File: config.mk
export PLATFORM = ihp-sg13g2
export DESIGN_NAME = router_node_port
export DESIGN_NICKNAME = d
export VERILOG_FILES = /design/src/rtl/router_node_port.sv
export SDC_FILE = /design/constraint.sdc
export NUM_CORES = 1
export LEC_CHECK = 0
export ABC_AREA = 1
export BUFFER_PORTS_ARGS = -buffer_cell sg13g2_buf_2
export CORE_UTILIZATION = 61
export CTS_CLUSTER_DIAMETER = 120
export DETAILED_ROUTE_END_ITERATION = 7
export PLACE_DENSITY_LB_ADDON = 0.1
export SKIP_CTS_REPAIR_TIMING = 1
export SLEW_MARGIN = 20
export SYNTH_ARGS = -nofsm -noshare
export SYNTH_HDL_FRONTEND = slang
export SYNTH_SLANG_ARGS = --single-unit
File: constraint.sdc
create_clock -name clock -period 1.75 [get_ports clock]
set_input_delay 0.175 -clock clock [delete_from_list [all_inputs] [get_ports clock]]
set_output_delay 0.175 -clock clock [all_outputs]
set_load 0.03 [all_outputs]
File: src/rtl/router_node_port.sv
// Router-side endpoint of the byte-serial node link: reassembles 4-byte
// node packets into an ingress FIFO and serialises crossbar packets to the node.
//
// Ports:
//   clock, reset_n           clock, async active-low reset
//   free_outbound            port can take a new node packet next cycle
//   put_outbound             node strobe, byte0 present on payload_outbound
//   payload_outbound[7:0]    byte from node
//   free_inbound             node can accept a new packet
//   put_inbound              strobe to node, byte0 present (registered)
//   payload_inbound[7:0]     byte to node (registered)
//   in_pkt[31:0]             ingress FIFO head word (0 when empty)
//   in_pkt_valid             ingress FIFO non-empty
//   in_pkt_ready             crossbar pops in_pkt this cycle
//   out_pkt[31:0]            packet from crossbar
//   out_pkt_valid            out_pkt valid
//   out_pkt_ready            port accepts out_pkt this cycle
//   proto_err                sticky link protocol error (only with
//                            ROUTER_PORT_PROTO_CHK_EN defined)
//
// Optional feature macro: ROUTER_PORT_PROTO_CHK_EN
module router_node_port #(
  parameter int NODEID = 0,
  parameter int DEPTH  = 2
) (
  input  logic        clock,
  input  logic        reset_n,
  output logic        free_outbound,
  input  logic        put_outbound,
  input  logic [7:0]  payload_outbound,
  input  logic        free_inbound,
  output logic        put_inbound,
  output logic [7:0]  payload_inbound,
  output logic [31:0] in_pkt,
  output logic        in_pkt_valid,
  input  logic        in_pkt_ready,
  input  logic [31:0] out_pkt,
  input  logic        out_pkt_valid,
  output logic        out_pkt_ready
`ifdef ROUTER_PORT_PROTO_CHK_EN
  ,
  output logic        proto_err
`endif
);

  localparam int PW = (DEPTH > 1) ? $clog2(DEPTH) : 1;
  localparam int CW = $clog2(DEPTH + 1);

  typedef enum logic [1:0] {
    R_IDLE,
    R_B1,
    R_B2,
    R_B3
  } rx_state_t;

  typedef enum logic [2:0] {
    T_IDLE,
    T_B0,
    T_B1,
    T_B2,
    T_B3
  } tx_state_t;

  // ---------------- RX path ----------------

  rx_state_t   rx_state;
  logic [23:0] rx_acc;
  logic        rx_busy;
  logic        rx_start;

  logic [31:0]   mem [DEPTH];
  logic [PW-1:0] wr_ptr;
  logic [PW-1:0] rd_ptr;
  logic [CW-1:0] count;
  logic [CW:0]   occ;
  logic          push;
  logic          pop;

  assign rx_busy = (rx_state != R_IDLE);

  // The packet in flight reserves a slot; pops are credited next cycle.
  assign occ = {1'b0, count} + {{CW{1'b0}}, rx_busy};
  assign free_outbound = (occ < (CW + 1)'(DEPTH));

  assign rx_start = put_outbound && free_outbound && !rx_busy;
  assign push     = (rx_state == R_B3);
  assign pop      = in_pkt_valid && in_pkt_ready;

  function automatic logic [PW-1:0] ptr_inc(input logic [PW-1:0] p);
    if (p == PW'(DEPTH - 1)) begin
      return '0;
    end
    return p + 1'b1;
  endfunction

  always_ff @(posedge clock or negedge reset_n) begin
    if (!reset_n) begin
      rx_state <= R_IDLE;
      rx_acc   <= '0;
    end else begin
      unique case (rx_state)
        R_IDLE: begin
          if (rx_start) begin
            rx_acc[23:16] <= payload_outbound;
            rx_state      <= R_B1;
          end
        end
        R_B1: begin
          rx_acc[15:8] <= payload_outbound;
          rx_state     <= R_B2;
        end
        R_B2: begin
          rx_acc[7:0] <= payload_outbound;
          rx_state    <= R_B3;
        end
        R_B3: begin
          rx_state <= R_IDLE;
        end
        default: rx_state <= R_IDLE;
      endcase
    end
  end

  // Storage is not reset: count gates visibility of every word.
  always_ff @(posedge clock) begin
    if (push) begin
      mem[wr_ptr] <= {rx_acc, payload_outbound};
    end
  end

  always_ff @(posedge clock or negedge reset_n) begin
    if (!reset_n) begin
      wr_ptr <= '0;
      rd_ptr <= '0;
      count  <= '0;
    end else begin
      if (push) begin
        wr_ptr <= ptr_inc(wr_ptr);
      end
      if (pop) begin
        rd_ptr <= ptr_inc(rd_ptr);
      end
      unique case ({push, pop})
        2'b10:   count <= count + 1'b1;
        2'b01:   count <= count - 1'b1;
        default: count <= count;
      endcase
    end
  end

  assign in_pkt_valid = (count != '0);
  assign in_pkt       = in_pkt_valid ? mem[rd_ptr] : 32'h0;

`ifdef ROUTER_PORT_PROTO_CHK_EN
  always_ff @(posedge clock or negedge reset_n) begin
    if (!reset_n) begin
      proto_err <= 1'b0;
    end else if (put_outbound && (rx_busy || !free_outbound)) begin
      proto_err <= 1'b1;
    end
  end
`endif

  // ---------------- TX path ----------------

  tx_state_t   tx_state;
  logic [23:0] tx_data;

  assign out_pkt_ready = (tx_state == T_IDLE) && free_inbound;

  always_ff @(posedge clock or negedge reset_n) begin
    if (!reset_n) begin
      tx_state        <= T_IDLE;
      tx_data         <= '0;
      put_inbound     <= 1'b0;
      payload_inbound <= '0;
    end else begin
      unique case (tx_state)
        T_IDLE: begin
          put_inbound     <= 1'b0;
          payload_inbound <= '0;
          if (out_pkt_valid && out_pkt_ready) begin
            tx_data         <= out_pkt[23:0];
            put_inbound     <= 1'b1;
            payload_inbound <= out_pkt[31:24];
            tx_state        <= T_B0;
          end
        end
        T_B0: begin
          put_inbound     <= 1'b0;
          payload_inbound <= tx_data[23:16];
          tx_state        <= T_B1;
        end
        T_B1: begin
          payload_inbound <= tx_data[15:8];
          tx_state        <= T_B2;
        end
        T_B2: begin
          payload_inbound <= tx_data[7:0];
          tx_state        <= T_B3;
        end
        T_B3: begin
          payload_inbound <= '0;
          tx_state        <= T_IDLE;
        end
        default: begin
          put_inbound     <= 1'b0;
          payload_inbound <= '0;
          tx_state        <= T_IDLE;
        end
      endcase
    end
  end

  // ---------------- checks ----------------

  a_no_overflow: assert property (
    @(posedge clock) disable iff (!reset_n)
    !(push && !pop && (count == CW'(DEPTH)))
  ) else $error("router_node_port node %0d: ingress overflow", NODEID);

  a_tx_hold_ready: assert property (
    @(posedge clock) disable iff (!reset_n)
    (tx_state != T_IDLE) |-> !out_pkt_ready
  ) else $error("router_node_port node %0d: ready while busy", NODEID);

endmodule

==> results of run 1 <==
area by class of cell:
class | instances | area, sq um
sequential | 130 | 6369
fill | 692 | 3469
multi-input combinational | 406 | 3464
timing repair buffer | 190 | 1916
clock buffer | 49 | 856.4
tie | 64 | 464.5
inverter | 76 | 415.5
clock inverter | 2 | 10.89
power by group through the flow:
stage	Combinational (uW)	Clock, uW	Sequential (uW)
final	3620	2200	6400
after global routing	4040	2350	6500
after CTS	3570	2190	6410
after detailed placement	3530	0	6440
after global placement	3410	0	6390
after floorplan	2450	0	6300
metrics by stage:
step	hold slack [ns]	cells
floorplan	0.2617	714
global placement	0.2721	830
detailed placement	0.2824	832
CTS	-0.1087	883
global route	0.02554	917
finish	0.04515	917
per-layer routing:
| layer | GRT usage (%) | part of all wire [%] |
|---|---|---|
| Metal4 | 0.2276 | 2.3 |
| Metal3 | 15.09 | 42 |
| Metal2 | 25.23 | 56 |
| Metal5 | 0 | 0 |
critical path, stage by stage, from the launching register on:
cell and delay (ns):
dfrbpq_1 0.19, nor2_1 0.15, inv_2 0.14, buf_2 0.17, buf_2 0.14, o21ai_1 0.05
a21oi_1 0.06, buf_2 0.13
path summary, 6_finish.rpt:
path                                         start                            to  depth (start not counted)
min                                  out_pkt_valid  payload_inbound[2]$_DFF_PN0_                          5
max in group asynchronous                  reset_n  payload_inbound[0]$_DFF_PN0_                          4
max reg2reg                rx_state[0]$_DFFE_PN0P_           mem[1][6]$_DFFE_PP_                          7
min reg2reg                   mem[1][15]$_DFFE_PP_          mem[1][15]$_DFFE_PP_                          2
min in group asynchronous                  reset_n  payload_inbound[6]$_DFF_PN0_                          2
max                           count[0]$_DFFE_PN0P_                    in_pkt[10]                          7
cells in the final DEF (no fill, tap or decap):
cell type	netlist	routed
nor3_2	2	2
buf_1	15	57
nand2_1	171	171
xor2_1	1	1
buf_4	11	34
nand4_1	1	1
dfrbpq_1	130	130
nand3_1	18	18
o21ai_1	121	121
inv_2	0	1
nor2b_1	8	8
nor3_1	1	1
nand2_2	31	31
nor2_1	8	8
a21oi_1	35	35
dlygate4sd3_1	0	34
tiehi	1	64
buf_2	6	95
xnor2_1	3	3
a21o_1	2	2
buf_8	6	19
nor2_2	1	1
nand2b_1	2	2
nor4_1	1	1
inv_1	76	77
kinds of logic after synthesis:
kind of cell	Yosys count	synth area share [%]
AND/OR/NAND/NOR	244	18.33
XOR/XNOR	4	0.5417
flip-flops	130	59.42
buffers and inverters	114	8.194
other	1	0.06772
AO/OA/AOI/OAI	158	13.44
flip-flops by register name, indices dropped and copies added (netlist names):
signal           cells
rx_acc              24
rd_ptr               1
payload_inbound      8
rx_state             2
tx_state             3
put_inbound          1
count                2
tx_data             24
wr_ptr               1
mem                 64
==> run summary, run 1 <==
Outcome: finished with violations
Failing checks: fanout limit
Max_slew headroom: 87.21%
Clk slew on worst S/H paths: 0.04 ns
Internal power: 8537 uW
Tapcells: 0
Post-route ant nets: 0
Setup TNS: 0 ns
Setup ws final: 0.1213 ns
Fin util: 79.55%
Yosys warnings: 1
Number of port buffers: 89
Routed Metal2 length: 11430 um
Global placement routability congestion: 0.5169
CTS Root Buffer Type: buf_4
H-tree levels: 5
Mean Syn Cell Area: 16.46 sq um
Synthesized flop and latch total: 130
DP Area: 0.01207 sq mm
DR DRC count: 0
Top FF cell, synth: dfrbpq_1
First-pass GRT wire length: 32030 um
Seq pwr share: 52.4%
Pins over their fanout limit: 1
WP data arrival: 1.45 ns
Post-synth top cells: 171 x nand2_1, 130 x dfrbpq_1, 121 x o21ai_1
Psw: 3679 uW
Tot Pwr: 12220 uW
Synth top area share: 59.42%
Max Cap Violations: 0
Largest net degree at the start of global routing: 17
Comb pwr share: 29.6%
Initial antenna violation count: 0
Vias in the first global route: 5035
# rows: 34
Die height: 167.6 um
Drt pass-1 iters: 4
IO Count: 90
Die area: 0.02807 sq mm
Count of different cell masters after synthesis: 23
Pre-CTS setup slack: 0.4783 ns
Most frequent cell after synthesis: nand2_1
Min Tclk post-route: 1.629 ns
Clock share of power: 18.0%
Max-slew violations: 0
Mapped Area: 0.01072 sq mm
Num CTS Buffers: 49
CP startpoint kind: flop
R2r setup slk: 0.46 ns
Least-Margin Pin Slew: 0.3206 ns
Crit path max fanout: 8
CP endpoint kind: output port
# diodes: 0
Max VDD drop: 0.01456 V
Fin nets: 963
Metal3 wire length: 8610 um
Share of layout cells above drive strength 1: 19.96%
Routed vias/inst: 5.368
Die width: 167.6 um
Tot GR Track Use: 9.837%
Via count: 4922
Clock sink count: 130
Switching share of total power: 30.11%
Area leader, netlist: dfrbpq_1
Worst Path Required: 1.57 ns
Clk Latency, worst-skew pair: 0.43 ns
Hold Fails Final Rpt: 0
Sequential fraction of the synthesis area: 59.42%
CTS max path bufs: 3
Cells after Synth: 651
GRT overflow: 0
Worst min path class: input port to flop
DR WL Metal4: 468 um
Pwr dens: 905.2 mW/mm^2
CP Class: flop to output port
Top cells by area, synth: dfrbpq_1 59%, nand2_1 12%, o21ai_1 10%, inv_1 3.9%, nand2_2 3.1%
Initial core utilization: 63.18%
WL/cell: 22.37 um
Finish-stage setup viols: 0
DPL Wire Length: 14590 um
Area growth syn-to-layout: 25.92%
Final Instance Area: 0.01350 sq mm
CTS tree: built
Starting DRC count in detailed routing: 314
Setup Skew: 0.007445 ns
CORE AREA: 0.01696 sq mm
Post-Route WL: 20510 um
Max Freq: 614.0 MHz
Lkg Pwr: 0.3122 uW
Fin crit share: 93.07%
No activity file was read; power rests on OpenSTA's default activity.
==> run 2: changes to the inputs <==
==> constraint.sdc (replaced) <==
create_clock -name clock -period 2 [get_ports clock]
set_input_delay 0.2 -clock clock [delete_from_list [all_inputs] [get_ports clock]]
set_output_delay 0.2 -clock clock [all_outputs]
set_load 0.03 [all_outputs]
==> run summary, run 2 (synthesis results as in run 1) <==
Outcome: finished with violations
Failing checks: fanout limit
CTS tree: built
Worst Path Required: 1.80 ns
Die height: 167.6 um
R2R Path End: mem[0][7]$_DFFE_PP_
Crit path max fanout: 8
Die area: 0.02807 sq mm
Buf/Inv on CP: 4
Lkg Pwr: 0.3187 uW
Fillers: 700
Clk Latency, worst-skew pair: 0.43 ns
IO Count: 90
DR DRC count: 0
Cell family with most CP delay: buffers and inverters
Least-Margin Pin Slew: 0.3081 ns
Via count: 4979
Pins over their fanout limit: 1
CTS Root Buffer Type: buf_4
Max VDD drop: 0.01246 V
Commonest non-fill, non-tap cells in the layout: 171 x nand2_1, 130 x dfrbpq_1, 121 x o21ai_1
RSZ-0062 raised after global routing: false
First-pass GRT wire length: 31490 um
Global placement routability congestion: 0.5240
Fin nets: 956
Pwr dens: 792.3 mW/mm^2
Post-route ant nets: 0
WP depth: 7
DPL Wire Length: 14520 um
Worst reg2reg path depth: 7
Worst-path cell chain: nor2_1, inv_1, buf_1, buf_1, o21ai_1, a21oi_1, buf_2
DP Area: 0.01197 sq mm
CP max stage cell: buf_1
Initial antenna violation count: 0
Finish-stage setup viols: 0
H-tree levels: 5
Post-Route WL: 19930 um
Max-slew violations: 0
Tot GR Track Use: 9.572%
CP Capture Point: in_pkt[5]
Top flop regs: mem: 64 flops, rx_acc: 24 flops, tx_data: 24 flops
Reg2reg start: rx_state[0]$_DFFE_PN0P_
Critical path origin: count[0]$_DFFE_PN0P_
Commonest non-fill, non-tap cell in the layout: nand2_1
WP data arrival: 1.58 ns
Setup TNS: 0 ns
Clock sink count: 130
Die width: 167.6 um
Largest net degree at the start of global routing: 17
Share of layout cells above drive strength 1: 19.23%
Area growth syn-to-layout: 24.77%
CTS max path bufs: 3
CORE AREA: 0.01696 sq mm
Max_slew headroom: 87.71%
GRT overflow: 0
Tapcells: 0
Initial core utilization: 63.18%
Reg with most FFs: mem
Worst min path class: input port to async pin
Starting DRC count in detailed routing: 263
Most used cell, CP: buf_1
Vias in the first global route: 5055
Min Tclk post-route: 1.775 ns
Num CTS Buffers: 49
Max Freq: 563.4 MHz
Max Cap Violations: 0
Setup Skew: 0.01066 ns
Number of port buffers: 89
CP startpoint kind: flop
Drt pass-1 iters: 4
# diodes: 0
Hold Fails Final Rpt: 0
Number of flip-flops under the largest register name: 64
Crit-path max cell delay: 0.21 ns
WL/cell: 21.90 um
# rows: 34
CP endpoint kind: output port
Final Instance Area: 0.01337 sq mm
Routed vias/inst: 5.471
Fin crit share: 88.75%
CP Class: flop to output port
Clk slew on worst S/H paths: 0.04 ns
R2r setup slk: 0.70 ns
run 2: cell types whose count changed in the layout (fill, tap and decap cells not counted), sizes merged:
cell	before	now
dlygate4sd3	34	33
buf	205	199
run 2: worst reg2reg max path, delay by kind of cell, from the launching register on:
family,cells,stage delay (ns)
flip-flops,1,0.22
AO/OA/AOI/OAI,1,0.11
buffers and inverters,4,0.51
AND/OR/NAND/NOR,2,0.32
run 2: worst min path at each step:
stage                                    endpoint               startpoint  slack [ns]  cells past startpoint
after global routing       rx_acc[20]$_DFFE_PN0P_                  reset_n       0.004                      1
after global placement    rx_state[0]$_DFFE_PN0P_  rx_state[0]$_DFFE_PN0P_        0.28                      1
final                      rx_acc[19]$_DFFE_PN0P_                  reset_n        0.03                      1
after detailed placement      mem[1][1]$_DFFE_PP_      mem[1][1]$_DFFE_PP_        0.28                      2
after floorplan           rx_state[0]$_DFFE_PN0P_  rx_state[0]$_DFFE_PN0P_        0.26                      1
after CTS                  tx_data[5]$_DFFE_PN0P_               out_pkt[5]       -0.08                      3
run 2: final cells by class:
cell class | count | area [sq um] | area share [%]
clock inverters | 2 | 10.89 | 0.08141
flip-flops and latches | 130 | 6369 | 47.63
tie cells | 64 | 464.5 | 3.474
repair buffers | 183 | 1794 | 13.42
clock buffers | 49 | 856.4 | 6.404
multi-input cells | 406 | 3464 | 25.90
inverters | 76 | 413.7 | 3.094
run 2: routing by layer:
layer | routed length [um] | share of wire, % | GRT usage [%]
Metal5 | 0 | 0 | 0
Metal4 | 456 | 2.3 | 0
Metal2 | 11040 | 55 | 24.76
Metal3 | 8433 | 42 | 14.69
run 2: report_power, final:
part	total, uW	internal (uW)	switching, uW
sequential	5580	5160	424
clock	1920	1190	731
combinational	3090	1060	2030
run 2: through the flow:
| stage | setup WS (ns) | power, uW | hold slack (ns) | std cells | utilization (%) |
|---|---|---|---|---|---|
| final | 0.2249 | 10590 | 0.02723 | 910 | 78.82 |
| after detailed placement | 0.6657 | 8636 | 0.2806 | 826 | 70.53 |
| after global placement | 0.7812 | 8504 | 0.2754 | 826 | 70.53 |
| after global routing | 0.1068 | 11200 | 0.003600 | 910 | 78.82 |
| after floorplan | 0.9378 | 7658 | 0.2617 | 714 | - |
| after CTS | 0.2251 | 10570 | -0.07977 | 877 | 75.65 |
==> run 3: changes to the inputs <==
--- a/config.mk
+++ b/config.mk
@@ -5,7 +5,7 @@
 export SDC_FILE = /design/constraint.sdc
 export NUM_CORES = 1
 export LEC_CHECK = 0
-export ABC_AREA = 1
+export ABC_AREA = 0
 export BUFFER_PORTS_ARGS = -buffer_cell sg13g2_buf_2
 export CORE_UTILIZATION = 61
 export CTS_CLUSTER_DIAMETER = 120
==> run summary, run 3 <==
Setup Skew: 0.006831 ns
Setup ws final: 0.2673 ns
Least-Margin Pin Slew: 0.5463 ns
Global placement routability congestion: 0.5337
Min Tclk post-route: 1.733 ns
IO Count: 90
CP endpoint kind: output port
Number of flip-flops under the largest register name: 64
CP Class: flop to output port
Clock sink count: 130
Share of layout cells above drive strength 1: 20.22%
Routed vias/inst: 5.611
Reg2reg start: rx_state[1]$_DFFE_PN0P_
First-pass GRT wire length: 28530 um
Max Freq: 577.1 MHz
Synth top area share: 59.92%
Outcome: finished with violations
Synthesized flop and latch total: 130
Commonest non-fill, non-tap cell in the layout: dfrbpq_1
Failing checks: hold timing, fanout limit
Die height: 167 um
CTS tree: built
Fin util: 78.28%
Crit path max fanout: 8
WP data arrival: 1.53 ns
Tot Pwr: 10850 uW
Clk Latency, worst-skew pair: 0.42 ns
Initial antenna violation count: 0
Number of port buffers: 89
Hold Fails Final Rpt: 1
CTS Root Buffer Type: buf_4
Final hold slack: -0.006464 ns
Post-route ant nets: 0
Vias in the first global route: 4275
CP startpoint kind: flop
Max-slew violations: 0
Max Cap Violations: 0
Critical path origin: count[0]$_DFFE_PN0P_
Lkg Pwr: 0.3381 uW
Num CTS Buffers: 49
WL/cell: 25.93 um
Area leader, netlist: dfrbpq_1
Top cells by area, synth: dfrbpq_1 60%, mux2_1 19%, a21oi_1 3.8%, nand2b_1 3.5%, nand2_1 2.8%
Starting DRC count in detailed routing: 176
Top flop regs: mem: 64 flops, rx_acc: 24 flops, tx_data: 24 flops
DR DRC count: 0
Count of different cell masters after synthesis: 27
Cells after Synth: 469
# diodes: 0
Yosys warnings: 1
Reg with most FFs: mem
Pins over their fanout limit: 1
Max VDD drop: 0.01594 V
DPL Wire Length: 13310 um
Via count: 4051
Die width: 167 um
Area growth syn-to-layout: 24.50%
Worst min path class: input port to flop
HP Start: put_outbound
Pre-CTS setup slack: 0.6720 ns
Pwr dens: 820.2 mW/mm^2
Tot GR Track Use: 8.877%
RSZ-0062 raised after global routing: false
Commonest non-fill, non-tap cells in the layout: 130 x dfrbpq_1, 113 x mux2_1, 91 x buf_2
Post-Route WL: 18730 um
Sequential fraction of the synthesis area: 59.92%
Initial core utilization: 62.88%
Fin nets: 768
Setup TNS: 0 ns
Mapped Area: 0.01063 sq mm
Fillers: 637
Die area: 0.02789 sq mm
GRT overflow: 0
Clk slew on worst S/H paths: 0.04 ns
Max_slew headroom: 78.21%
Tapcells: 0
CTS max path bufs: 3
# rows: 34
Fin crit share: 86.64%
Top FF cell, synth: dfrbpq_1
Worst Path Required: 1.80 ns
Finish-stage setup viols: 0
Drt pass-1 iters: 4
Mean Syn Cell Area: 22.66 sq um
Most frequent cell after synthesis: dfrbpq_1
Largest net degree at the start of global routing: 17
Post-synth top cells: 130 x dfrbpq_1, 113 x mux2_1, 45 x a21oi_1
CORE AREA: 0.01690 sq mm
H-tree levels: 5
## run 3: changes by cell type after synthesis, moves of 8 or more
cell	delta
nand2b_1	+39
nand3_1	-16
mux2_1	+113
inv_1	-71
nand2_1	-130
and3_1	+8
nand2_2	-30
or2_1	+10
o21ai_1	-111
a21oi_1	+10
## run 3: path summary, 6_finish.rpt
check	end	slack, ns	cells past startpoint
max in group asynchronous	rx_acc[13]$_DFFE_PN0P_	1.05	4
setup reg to reg	mem[1][28]$_DFFE_PP_	0.70	4
setup / recovery	in_pkt[3]	0.27	5
hold / removal	rx_state[0]$_DFFE_PN0P_	-0.006	3
min in group asynchronous	tx_data[6]$_DFFE_PN0P_	0.38	2
hold reg to reg	wr_ptr$_DFFE_PN0P_	0.31	1
## run 3: power breakdown
group	switching, uW	internal [uW]
logic	1480	1620
registers	519	5320
clock network	722	1190
total	2720	8130
## run 3: area by class of cell
cell class | instances | area (sq um) | share of cell area [%]
clock buffers | 49 | 856.4 | 6.472
clock inverters | 2 | 10.89 | 0.08227
inverters | 5 | 27.22 | 0.2057
multi-input cells | 299 | 3752 | 28.36
flip-flops and latches | 130 | 6369 | 48.13
tie cells | 64 | 464.5 | 3.510
repair buffers | 173 | 1753 | 13.25
## run 3: metrics by stage
stage / instances / cell area, sq um
5_1_grt: 722 / 13230
2_1_floorplan: 532 / 11090
3_5_place_dp: 636 / 11790
3_3_place_gp: 636 / 11790
4_1_cts: 687 / 12660
6_report: 722 / 13230
## run 3: cells by family (layout without fill, tap and decap cells)
logic type / Yosys count / in the layout / synth area share [%]
other cells: 1 / 64 / 0.06828
mux: 113 / 113 / 19.29
simple gates: 125 / 125 / 10.52
compound gates: 56 / 56 / 4.814
buf+inv: 39 / 229 / 4.712
flops: 130 / 130 / 59.92
xor+xnor: 5 / 5 / 0.6828
## run 3: critical path, cell delays in order (launching register included)
cell	delay, ns
dfrbpq_1	0.21
nor2_1	0.20
buf_1	0.26
buf_1	0.23
a21oi_1	0.09
buf_2	0.13
## run 3: routing by layer
layer | vias to the layer above | wire [um] | global-route usage, %
Metal1 | 2166 | - | -
Metal5 | - | 0 | 0
Metal2 | 1837 | 10590 | 22.89
Metal4 | 0 | 293 | 0
Metal3 | 48 | 7843 | 13.71
